--- config.mk ---
export PLATFORM = ihp-sg13g2
export DESIGN_NAME = mem_access_stage
export DESIGN_NICKNAME = d
export VERILOG_FILES = /design/src/rtl/mem_access_stage.sv
export SDC_FILE = /design/constraint.sdc
export NUM_CORES = 1
export LEC_CHECK = 0
export BUFFER_PORTS_ARGS = -buffer_cell sg13g2_buf_2
export CAP_MARGIN = 20
export CORE_UTILIZATION = 30
export CTS_BUF_LIST = sg13g2_buf_8
export DETAILED_ROUTE_END_ITERATION = 10
export SLEW_MARGIN = 15
export SYNTH_ARGS = -nofsm -noshare
export SYNTH_HDL_FRONTEND = slang
export SYNTH_SLANG_ARGS = --single-unit
--- constraint.sdc ---
create_clock -name clk -period 1.05 [get_ports clk]
set_input_delay 0.105 -clock clk [delete_from_list [all_inputs] [get_ports clk]]
set_output_delay 0.105 -clock clk [all_outputs]
set_load 0.02 [all_outputs]
--- src/rtl/mem_access_stage.sv ---
// MEM stage of the RV32I pipeline: loads and stores over a req/ack data bus.
// Handles lane steering, extension, alignment checks and bus timeout, and stalls while busy.
module mem_access_stage #(
    parameter int unsigned TIMEOUT_CYCLES = 64
) (
    input  logic        clk,
    input  logic        rst,
    input  logic [4:0]  ex_reg_waddr,
    input  logic        ex_we,
    input  logic [31:0] ex_reg_wdata,
    input  logic        ex_is_load,
    input  logic        ex_is_store,
    input  logic [2:0]  ex_funct3,
    input  logic [31:0] ex_store_data,
    input  logic [5:0]  stall,
    output logic [4:0]  mem_reg_waddr,
    output logic        mem_we,
    output logic [31:0] mem_reg_wdata,
    output logic [1:0]  mem_exc,
    output logic        stallreq,
    output logic        dbus_req,
    output logic        dbus_we,
    output logic [31:0] dbus_addr,
    output logic [3:0]  dbus_be,
    output logic [31:0] dbus_wdata,
    input  logic [31:0] dbus_rdata,
    input  logic        dbus_ack
);

    localparam int unsigned CntW = (TIMEOUT_CYCLES > 1) ? $clog2(TIMEOUT_CYCLES + 1) : 1;
    localparam logic [CntW-1:0] TimeoutLast = CntW'(TIMEOUT_CYCLES - 1);

    typedef enum logic [1:0] {StIdle, StWait, StDone} state_e;

    state_e          state_q, state_d;
    logic [CntW-1:0] cnt_q;
    logic [31:0]     rdata_q;
    logic [1:0]      exc_q;

    logic            memop, illegal, misaligned, start, timeout_hit;
    logic [1:0]      a;
    logic [3:0]      lane_be;
    logic [31:0]     lane_wdata;
    logic [7:0]      byte_sel;
    logic [15:0]     half_sel;
    logic [31:0]     load_data;
    logic            unused_stall;

    assign unused_stall = ^{stall[5], stall[3:0]};

    assign memop = ex_is_load | ex_is_store;
    assign a     = ex_reg_wdata[1:0];

    always_comb begin
        illegal = 1'b0;
        unique case (ex_funct3)
            3'b000, 3'b001, 3'b010: illegal = 1'b0;
            3'b100, 3'b101:         illegal = ex_is_store;
            default:                illegal = 1'b1;
        endcase
        illegal    = memop & illegal;
        misaligned = memop & ~illegal &
                     (((ex_funct3[1:0] == 2'b01) & a[0]) |
                      ((ex_funct3 == 3'b010) & (a != 2'b00)));
    end

    assign start       = (state_q == StIdle) & memop & ~illegal & ~misaligned;
    assign timeout_hit = (TIMEOUT_CYCLES != 0) && (cnt_q == TimeoutLast);

    always_comb begin
        lane_be    = 4'b1111;
        lane_wdata = ex_store_data;
        unique case (ex_funct3[1:0])
            2'b00: begin
                lane_be    = 4'b0001 << a;
                lane_wdata = {4{ex_store_data[7:0]}};
            end
            2'b01: begin
                lane_be    = a[1] ? 4'b1100 : 4'b0011;
                lane_wdata = {2{ex_store_data[15:0]}};
            end
            default: ;
        endcase
    end

    always_ff @(posedge clk) begin
        if (rst) begin
            state_q <= StIdle;
        end else begin
            state_q <= state_d;
        end
    end

    always_comb begin
        state_d = state_q;
        unique case (state_q)
            StIdle:  if (start) state_d = StWait;
            StWait:  if (dbus_ack || timeout_hit) state_d = StDone;
            StDone:  if (!stall[4]) state_d = StIdle;
            default: state_d = StIdle;
        endcase
    end

    // Bus fields stay frozen for the whole WAIT; only req drops when the access ends.
    always_ff @(posedge clk) begin
        if (rst) begin
            dbus_req   <= 1'b0;
            dbus_we    <= 1'b0;
            dbus_addr  <= 32'h0;
            dbus_be    <= 4'h0;
            dbus_wdata <= 32'h0;
            rdata_q    <= 32'h0;
            cnt_q      <= '0;
            exc_q      <= 2'b00;
        end else begin
            unique case (state_q)
                StIdle: begin
                    if (start) begin
                        dbus_req   <= 1'b1;
                        dbus_we    <= ex_is_store;
                        dbus_addr  <= {ex_reg_wdata[31:2], 2'b00};
                        dbus_be    <= lane_be;
                        dbus_wdata <= lane_wdata;
                        cnt_q      <= '0;
                        exc_q      <= 2'b00;
                    end
                end
                StWait: begin
                    if (dbus_ack) begin
                        dbus_req <= 1'b0;
                        rdata_q  <= dbus_rdata;
                    end else if (timeout_hit) begin
                        dbus_req <= 1'b0;
                        exc_q    <= 2'b10;
                    end else begin
                        cnt_q <= cnt_q + 1'b1;
                    end
                end
                default: ;
            endcase
        end
    end

    assign byte_sel = rdata_q[{a, 3'b000} +: 8];
    assign half_sel = a[1] ? rdata_q[31:16] : rdata_q[15:0];

    always_comb begin
        unique case (ex_funct3)
            3'b000:  load_data = {{24{byte_sel[7]}}, byte_sel};
            3'b001:  load_data = {{16{half_sel[15]}}, half_sel};
            3'b100:  load_data = {24'h0, byte_sel};
            3'b101:  load_data = {16'h0, half_sel};
            default: load_data = rdata_q;
        endcase
    end

    always_comb begin
        mem_reg_waddr = ex_reg_waddr;
        mem_reg_wdata = ex_reg_wdata;
        mem_we        = 1'b0;
        mem_exc       = 2'b00;
        stallreq      = 1'b0;
        if (!rst) begin
            unique case (state_q)
                StIdle: begin
                    if (!memop)          mem_we   = ex_we;
                    else if (illegal)    mem_exc  = 2'b11;
                    else if (misaligned) mem_exc  = 2'b01;
                    else                 stallreq = 1'b1;
                end
                StWait: stallreq = 1'b1;
                StDone: begin
                    mem_exc = exc_q;
                    mem_we  = (exc_q == 2'b10) ? 1'b0 : ex_we;
                    if (ex_is_load) mem_reg_wdata = load_data;
                end
                default: ;
            endcase
        end
    end

endmodule

==> results of run 1 <==
## registers in the layout, summed over array words and instances, names as in the netlist
signal      count
dbus_we         1
dbus_addr      30
cnt_q           7
dbus_be         4
dbus_req        1
rdata_q        32
exc_q           1
dbus_wdata     32
state_q         2
## logic make-up after synthesis
group / after synthesis / share of synthesized area [%]
simple gates: 322 / 23.7
compound gates: 183 / 15.6
flops: 110 / 47.3
buf+inv: 103 / 9.57
mux: 23 / 3.66
other cells: 2 / 0.127
## metrics by stage
step | total power, mW | setup WS, ns | cells | hold WS (ns)
floorplan | 6.90 | 0.0281 | 853 | 0.211
global placement | 7.48 | -0.134 | 1127 | 0.210
CTS | 9.99 | -0.303 | 1158 | 0.0133
detailed placement | 7.50 | -0.138 | 1127 | 0.210
global route | 10.3 | -0.412 | 1172 | 0.00493
finish | 9.96 | -0.298 | 1172 | 0.0362
## routing by layer
metal / track usage [%] / vias to the layer above
Metal5: 0 / -
Metal4: 0 / 4
Metal3: 12.8 / 155
Metal2: 19.9 / 2900
Metal1: - / 3308
## layout make-up
class | count | area [um2] | share of cell area, %
clock inverter | 2 | 10.9 | 0.0676
inverter | 34 | 185 | 1.15
multi-input combinational | 528 | 5320 | 33.1
sequential | 110 | 5390 | 33.5
timing repair buffer | 369 | 3970 | 24.7
tie | 112 | 813 | 5.05
clock buffer | 17 | 401 | 2.49
## worst max path at each step
stage / from / endpoint / slack, ns / cells after the start
after CTS: state_q[1]$_SDFFE_PP0P_ / mem_reg_wdata[24] / -0.30 / 7
final: state_q[0]$_SDFFE_PP0P_ / mem_reg_wdata[24] / -0.30 / 7
after detailed placement: ex_reg_wdata[0] / mem_reg_wdata[5] / -0.14 / 8
after global routing: state_q[0]$_SDFFE_PP0P_ / mem_reg_wdata[28] / -0.41 / 7
after global placement: ex_funct3[0] / mem_reg_wdata[3] / -0.13 / 8
after floorplan: state_q[0]$_SDFFE_PP0P_ / cnt_q[3]$_SDFFE_PP0P_ / 0.03 / 7
## placed cells by master (no fill, tap or decap), drive strengths merged, types with 6 or more instances in the layout
cell type    n
o21ai       20
a21oi      114
dfrbpq     110
tiehi      110
or2          6
nor2        50
nor2b       15
buf        386
nand2      196
and2         6
a22oi       42
mux2        23
nor3        30
inv         36
## where the power goes
part	total, mW	switching, mW	internal, mW
combinational	1.68	0.902	0.782
sequential	6.02	0.0848	5.94
clock	2.25	1.06	1.19
total	9.96	2.05	7.91
## worst max-delay path, stage by stage (launching register included)
cell	delay, ns
sg13g2_dfrbpq_2	0.19
sg13g2_nor2_2	0.05
sg13g2_nand3_1	0.17
sg13g2_buf_8	0.14
sg13g2_a21oi_2	0.13
sg13g2_buf_2	0.14
sg13g2_a22oi_1	0.06
sg13g2_buf_2	0.12
## what timing repair did
item,CTS,global route
resized for setup,131,39
pin swaps,82,18
endpoints found under the setup margin,71,145
cloned,0,0
setup buffers,16,16
==> flow_summary.ini, run 1 <==
[sta]
grt_setup_unrepaired = true
clock-skew-final_ns = 0.00820
final-setup-viol-count = 120
number_of_hold_slack_violations_in_the_final_timing_report = 0
final.setup.tns_ns = -13.93
timing.max_slew.rel_slack_pct = 87.5
worst_slew_pin_slew_ns = 0.314
drv_slew = 0
tcrit_tclk_final_pct = 128
post-route-worst-setup-slack_ns = -0.298
final_period_minus_worst_setup_slack_ns = 1.35
fmax_mhz = 742
number_of_max_fanout_violations_in_the_final_report = 1

[power_and_ir_drop]
power_leakage_nw = 1420
power.density_nw_per_um2 = 619
ir_worst_vdd_v = 0.00934

[global_routing]
global_route_wire_length_before_repair_um = 47200
grt_pass1_vias = 6409
antenna_found_initial = 0
maximum_number_of_pins_on_one_net_before_global_route_repair = 17
globalRoute.totalOverflow = 0
grt_use_total_pct = 8.00

[synth]
dominant_cell_by_count_in_the_synthesized_netlist = sg13g2_nand2_1
synthTopCellsByCount = 195 x sg13g2_nand2_1, 112 x sg13g2_a21oi_1, 110 x sg13g2_dfrbpq_1
yosys_warnings = 1
synthesis.area_um2 = 11400
yosysTopAreaCell = sg13g2_dfrbpq_1
synth_area_per_cell_um2 = 15.3
post_synth_main_area_contributors = sg13g2_dfrbpq_1 47%, sg13g2_nand2_1 12%, sg13g2_a21oi_1 8.9%, sg13g2_a22oi_1 4.0%, sg13g2_buf_8 3.9%
dominantRegCellSynth = sg13g2_dfrbpq_1
yosys_register_bits = 110
synthCells = 743
yosysSeqAreaShare_pct = 47.3
synth_cell_types = 35
netlist.area_leader.share_pct = 47.3

[setup_path]
reg2reg_slack_ns = -0.12
timing.critical_path.arrival_ns = 1.24
worst_r2r_endpoint = dbus_wdata[15]$_SDFFE_PP0P_
start_kind = flip-flop
r2r_start = state_q[0]$_SDFFE_PP0P_
timing.setup.critical_path_class = flip-flop to primary output
endpoint_kind = primary output
reg2regPathDepth = 9
critical_path.max_fanout = 7
worst_ep_required_time_ns = 0.94

[clock_network]
clkTransAtPathRegs_ns = 0.03
cts.sink_count = 110
cts_max_level = 4
root_buffer = sg13g2_buf_8
clk_path_buf_depth = 2
insertion_delay_of_the_later_clocked_pin_in_the_worst_skew_pair_ns = 0.24
cts_tree = built
ctsHoldBuffers = 0
inserted_clock_buffers = 17

[route]
post-route-drc-count = 0
firstDrtPassIters = 5
drt.antenna.violating_nets = 0
route.vias.total = 6367
drt-metal2-wl_um = 17200
drt-total-wl_um = 32700
wl_per_cell_um = 27.9
drtIter0Drc = 425
routed_via_density = 5.43
metal4WireLength_um = 1170
routed-wl-metal3_um = 14400
uppermost_layer_routed = Metal5

[floorplan]
die_height_um = 230
well_tap_count = 0
dieArea_um2 = 52800
core_um2 = 37500
io-pin-count = 227
starting_utilization_of_the_core_area_pct = 30.4
dieWidth_um = 230
fp-row-count = 51

[outcome]
status = finished with violations
violated_checks = fanout limit, setup timing

[min_path]
hp-start = dbus_rdata[0]
whs_endpoint = rdata_q[0]$_SDFFE_PP0P_
hold_path_depth = 3
worst_hold_path_type = input port to flip-flop

[cells_and_area]
share_of_layout_cells_above_drive_strength_1_pct = 37.1
nNetsFinal = 1288
antennaDiodeCount = 0
num-fill-cells = 2391
layout.cell_area.non_filler_um2 = 16100
finalCoreUtilization_pct = 43.0
signed_area_change_from_the_synthesized_netlist_to_the_final_layout_pct = 41.3

[placement]
io_buffer_count = 209
dpl.hpwl_um = 27000
post_dp_cell_area_um2 = 14500
gp_routability_congestion = 0.502

[job]
cap_violations = 0
(Power assumes the default switching activity.)
==> run 2, diff against run 1 <==
--- a/config.mk
+++ b/config.mk
@@ -7,8 +7,9 @@
 export LEC_CHECK = 0
 export BUFFER_PORTS_ARGS = -buffer_cell sg13g2_buf_2
 export CAP_MARGIN = 20
-export CORE_UTILIZATION = 30
+export CORE_UTILIZATION = 35
 export CTS_BUF_LIST = sg13g2_buf_8
+export CTS_CLUSTER_DIAMETER = 200
 export DETAILED_ROUTE_END_ITERATION = 10
 export SLEW_MARGIN = 15
 export SYNTH_ARGS = -nofsm -noshare
==> flow_summary.ini, run 2 (synthesis results as in run 1) <==
[global_routing]
gr-usage-metal3_pct = 14.1
antenna_found_initial = 0
global_route_wire_length_before_repair_um = 46700
grt_most_used_layer = Metal2
grt_use_total_pct = 9.07
global_routing_metal4_resource_utilization_pct = 0.0190
grt_pass1_vias = 6508
maximum_number_of_pins_on_one_net_before_global_route_repair = 17
globalRoute.totalOverflow = 0
globalRoutemetal2Util_pct = 23.1

[cells_and_area]
nNetsFinal = 1316
total_area_of_multi_input_combinational_cells_um2 = 5950
antennaDiodeCount = 0
reg_top3 = dbus_wdata x32, rdata_q x32, dbus_addr x30
signed_area_change_from_the_synthesized_netlist_to_the_final_layout_pct = 58.1
layout.cells.most_common_list = 225 x sg13g2_buf_2, 113 x sg13g2_nand2_2, 110 x sg13g2_tiehi, 106 x sg13g2_dfrbpq_1, 87 x sg13g2_a21oi_2
mostFrequentLayoutCell = sg13g2_buf_2
seqCellArea_um2 = 5400
stdcell_count = 1200
share_of_layout_cells_above_drive_strength_1_pct = 48.8
num-fill-cells = 1747

[route]
routed_via_density = 5.40
drt.antenna.violating_nets = 0
firstDrtPassIters = 4
wl_per_cell_um = 28.2
drt-total-wl_um = 33800
drtIter0Drc = 392
route.vias.total = 6484
post-route-drc-count = 0

[floorplan]
well_tap_count = 0
starting_utilization_of_the_core_area_pct = 35.6
dieWidth_um = 215
core_um2 = 32000
fp-row-count = 47
dieArea_um2 = 46400
die_height_um = 215
io-pin-count = 227

[power_and_ir_drop]
ir_worst_vdd_v = 0.00904
power.density_nw_per_um2 = 574
power_leakage_nw = 1020

[sta]
fmax_mhz = 776
number_of_hold_slack_violations_in_the_final_timing_report = 0
clock-skew-final_ns = 0.00541
tcrit_tclk_final_pct = 123
drv_slew = 0
post-route-worst-setup-slack_ns = -0.238
final-setup-viol-count = 136
grt_setup_unrepaired = true
worst_slew_pin_slew_ns = 0.273
timing.max_slew.rel_slack_pct = 89.1
number_of_max_fanout_violations_in_the_final_report = 1
final_period_minus_worst_setup_slack_ns = 1.29
final.setup.tns_ns = -10.46

[clock_network]
cts.sink_count = 110
root_buffer = sg13g2_buf_8
clkTransAtPathRegs_ns = 0.03
insertion_delay_of_the_later_clocked_pin_in_the_worst_skew_pair_ns = 0.24
cts_tree = built
cts_max_level = 4
clk_path_buf_depth = 2
inserted_clock_buffers = 17

[placement]
io_buffer_count = 209
dpl.hpwl_um = 26200
dpl.cell_count = 1133
gp_routability_congestion = 0.523

[setup_path]
worst_ep_required_time_ns = 0.94
crit_path_top_delay_cell = sg13g2_dfrbpq_2
r2r_start = state_q[0]$_SDFFE_PP0P_
timing.critical_path.max_delay_family = buffers and inverters
reg2reg_slack_ns = -0.08
critical_path.max_fanout = 7
crit_chain = nor2_2 -> nand3_1 -> buf_8 -> a21oi_2 -> buf_8 -> buf_4 -> a22oi_1 -> buf_2
endpoint_kind = primary output
most_frequent_cp_cell = sg13g2_buf_8
timing.critical_path.arrival_ns = 1.18
worst_r2r_endpoint = dbus_addr[15]$_SDFFE_PP0P_
reg2regPathDepth = 8
cp.buffers_inverters = 4
start_kind = flip-flop
max_stage_delay_ns = 0.19
timing.setup.critical_path_class = flip-flop to primary output

[min_path]
hp-start = dbus_rdata[2]
worst_hold_path_type = input port to flip-flop
whs_endpoint = rdata_q[2]$_SDFFE_PP0P_
hold_path_depth = 3

[job]
cap_violations = 0

[outcome]
violated_checks = fanout limit, setup timing
status = finished with violations
-- run 2: changes by cell type in the layout (fill, tap and decap cells not counted), sizes merged --
cell         change
buf              +3
dlygate4sd3     +25
-- run 2: repair_timing --
action,CTS,global route
gates resized for setup,185,174
hold buffers,0,25
hold endpoints to repair,0,25
pin swaps,103,87
endpoints found under the setup margin,94,145
setup buffers,21,12
-- run 2: metrics by stage --
stage	util (%)	worst slack [ns]	area (um2)	total power [mW]	hold slack, ns
floorplan	-	0.0281	12200	6.90	0.211
detailed placement	45.6	-0.121	14600	7.51	0.210
global placement	45.6	-0.0876	14600	7.49	0.210
finish	56.3	-0.238	18000	10.3	0.0371
CTS	51.5	-0.246	16500	10.1	0.00956
global route	56.3	-0.369	18000	10.7	0.00695
-- run 2: how the worst max path moves through the flow --
stage	from	to	depth (start not counted)
after floorplan	state_q[0]$_SDFFE_PP0P_	cnt_q[3]$_SDFFE_PP0P_	7
after global placement	ex_reg_wdata[0]	mem_reg_wdata[4]	8
after detailed placement	ex_reg_wdata[0]	mem_reg_wdata[0]	8
after CTS	rdata_q[23]$_SDFFE_PP0P_	mem_reg_wdata[25]	8
after global routing	state_q[0]$_SDFFE_PP0P_	mem_reg_wdata[25]	8
final	state_q[0]$_SDFFE_PP0P_	mem_reg_wdata[30]	8
-- run 2: layout make-up --
cell class / instances / share of cell area, %
Clock buffer: 17 / 2.23
Sequential cell: 110 / 30.0
Tie cell: 112 / 4.51
Inverter: 34 / 1.03
Clock inverter: 2 / 0.0604
Multi-Input combinational cell: 528 / 33.0
Timing Repair Buffer: 397 / 29.2
-- run 2: layer usage --
| metal | routed length (um) | vias to the layer above | share of wire [%] |
|---|---|---|---|
| Metal4 | 1320 | 5 | 3.9 |
| Metal2 | 18400 | 2932 | 54 |
| Metal3 | 14200 | 182 | 42 |
| Metal1 | - | 3365 | - |
| Metal5 | 15 | - | 0.044 |
-- run 2: worst register-to-register path, delay by kind of cell, from the launching register on --
kind,cells,stage delay (ns)
DFF,1,0.19
buffers and inverters,3,0.28
and+or+nand+nor,4,0.46
AOI/OAI and AO/OA,1,0.07
-- run 2: power by group --
group	switching [mW]	internal, mW
registers	0.0937	5.94
logic	1.01	1.06
clock network	1.04	1.19
total	2.15	8.19
==> run 3, diff against run 2 <==
--- a/config.mk
+++ b/config.mk
@@ -7,6 +7,7 @@
 export LEC_CHECK = 0
 export BUFFER_PORTS_ARGS = -buffer_cell sg13g2_buf_2
 export CAP_MARGIN = 20
+export CORE_ASPECT_RATIO = 1.75
 export CORE_UTILIZATION = 35
 export CTS_BUF_LIST = sg13g2_buf_8
 export CTS_CLUSTER_DIAMETER = 200
==> flow_summary.ini, run 3 (synthesis results as in run 1) <==
[sta]
timing.max_slew.rel_slack_pct = 89.5
tcrit_tclk_final_pct = 127
fmax_mhz = 749
number_of_hold_slack_violations_in_the_final_timing_report = 0
grt_setup_unrepaired = true
final-setup-viol-count = 142
worst_slew_pin_slew_ns = 0.264
post-route-worst-setup-slack_ns = -0.285
clock-skew-final_ns = 0.00425
drv_slew = 0
number_of_max_fanout_violations_in_the_final_report = 1
final_period_minus_worst_setup_slack_ns = 1.34

[setup_path]
endpoint_kind = primary output
worst_ep_required_time_ns = 0.94
critical_path.max_fanout = 8
timing.critical_path.arrival_ns = 1.23
timing.setup.critical_path_class = flip-flop to primary output
start_kind = flip-flop
reg2regPathDepth = 10

[cells_and_area]
seqCellArea_um2 = 5400
nNetsFinal = 1299
antennaDiodeCount = 0
reg_top3 = dbus_wdata x32, rdata_q x32, dbus_addr x30
finalCoreUtilization_pct = 55.9
share_of_layout_cells_above_drive_strength_1_pct = 51.7
signed_area_change_from_the_synthesized_netlist_to_the_final_layout_pct = 56.3
num-fill-cells = 1787
mostFrequentLayoutCell = sg13g2_buf_2
layout.cell_area.non_filler_um2 = 17800
layout.cells.most_common_list = 234 x sg13g2_buf_2, 118 x sg13g2_nand2_2, 110 x sg13g2_tiehi, 106 x sg13g2_dfrbpq_1, 86 x sg13g2_a21oi_2
total_area_of_multi_input_combinational_cells_um2 = 5980

[power_and_ir_drop]
ir_worst_vdd_v = 0.00765
share_seq_of_total_power_pct = 58.5
power.share.switching_pct = 21.0
power.density_nw_per_um2 = 579
power_leakage_nw = 1020
combPwrFrac_pct = 19.6
cell_internal_power_mw = 8.15
power.switching_mw = 2.17
power.clock.fraction_pct = 21.8

[route]
drt.antenna.violating_nets = 0
firstDrtPassIters = 4
drtIter0Drc = 416
drt-total-wl_um = 33900
wl_per_cell_um = 28.6
route.vias.total = 6486
routed_via_density = 5.48
post-route-drc-count = 0

[min_path]
worst_hold_path_type = input port to flip-flop
hold_path_depth = 3

[floorplan]
die_height_um = 274
core_um2 = 31800
io-pin-count = 227
fp-row-count = 62
starting_utilization_of_the_core_area_pct = 35.8
well_tap_count = 0
dieWidth_um = 171
dieArea_um2 = 46900

[clock_network]
inserted_clock_buffers = 17
clkTransAtPathRegs_ns = 0.04
cts.sink_count = 110
clk_path_buf_depth = 2
root_buffer = sg13g2_buf_8
cts_max_level = 4
insertion_delay_of_the_later_clocked_pin_in_the_worst_skew_pair_ns = 0.24
cts_tree = built

[placement]
gp_routability_congestion = 0.584
io_buffer_count = 209
post_dp_cell_area_um2 = 14700
dpl.hpwl_um = 27200

[global_routing]
antenna_found_initial = 0
grt_pass1_vias = 6585
maximum_number_of_pins_on_one_net_before_global_route_repair = 17
global_route_wire_length_before_repair_um = 48200
globalRoute.totalOverflow = 0
grt_use_total_pct = 9.37

[outcome]
violated_checks = fanout limit, setup timing
status = finished with violations

[job]
cap_violations = 0
-- run 3: cell types whose count changed in the layout (fill, tap and decap cells not counted), moves of 5 or more --
cell,previous run,this run
sg13g2_dlygate4sd3_1,25,1
sg13g2_buf_2,225,234
sg13g2_buf_1,78,70
sg13g2_nor2_1,16,9
sg13g2_nor2_2,34,41
sg13g2_buf_4,4,10
sg13g2_nand2_1,83,78
sg13g2_nand2_2,113,118
-- run 3: stage by stage --
step                      setup TNS, ns  setup WS, ns  hold WS [ns]  total power [mW]  cells
after floorplan                       0        0.0281         0.211              6.90    853
after global placement            -7.74        -0.150         0.210              7.53   1135
after detailed placement         -10.14        -0.133         0.210              7.54   1135
after CTS                        -14.65        -0.309       0.00862              10.1   1167
after global routing             -25.75        -0.359       0.00447              10.7   1183
final                            -17.13        -0.285        0.0367              10.3   1183
-- run 3: timing repair --
action | CTS | global route
hold buffers | 0 | 1
resized for setup | 181 | 193
pin swaps | 97 | 124
hold endpoints to repair | 0 | 1
endpoints found under the setup margin | 114 | 146
setup buffers | 15 | 20
-- run 3: layer usage --
metal	vias to the layer above	share of wire, %	routed length [um]	track usage [%]
Metal1	3336	-	-	-
Metal2	2994	57	19400	25.1
Metal3	156	39	13200	13.1
Metal4	0	3.7	1260	0.371
Metal5	-	0	0	0
-- run 3: final cells by class --
class                           count  area share, %
Clock buffer                       17           2.25
Clock inverter                      2         0.0611
Inverter                           34           1.04
Multi-Input combinational cell    528           33.6
Sequential cell                   110           30.3
Tie cell                          112           4.57
Timing Repair Buffer              380           28.2
-- run 3: final timing paths --
path,slack (ns),start,to
min,0.04,dbus_rdata[21],rdata_q[21]$_SDFFE_PP0P_
max,-0.29,state_q[1]$_SDFFE_PP0P_,mem_reg_wdata[14]
min reg2reg,0.30,dbus_wdata[2]$_SDFFE_PP0P_,dbus_wdata[2]$_SDFFE_PP0P_
max reg2reg,-0.13,state_q[1]$_SDFFE_PP0P_,dbus_wdata[29]$_SDFFE_PP0P_
-- run 3: power groups by stage --
stage	logic (mW)	clock network [mW]	registers (mW)
2_1_floorplan	0.748	0	6.15
3_3_place_gp	1.45	0	6.08
3_5_place_dp	1.46	0	6.08
4_1_cts	1.79	2.29	6.03
5_1_grt	2.17	2.44	6.05
6_report	2.03	2.25	6.04
-- run 3: critical path, stage by stage (launching register included) --
cell	delay, ns
sg13g2_dfrbpq_2	0.20
sg13g2_buf_8	0.08
sg13g2_nand3_1	0.13
sg13g2_buf_8	0.13
sg13g2_buf_4	0.09
sg13g2_buf_1	0.08
sg13g2_a22oi_1	0.14
sg13g2_buf_2	0.15
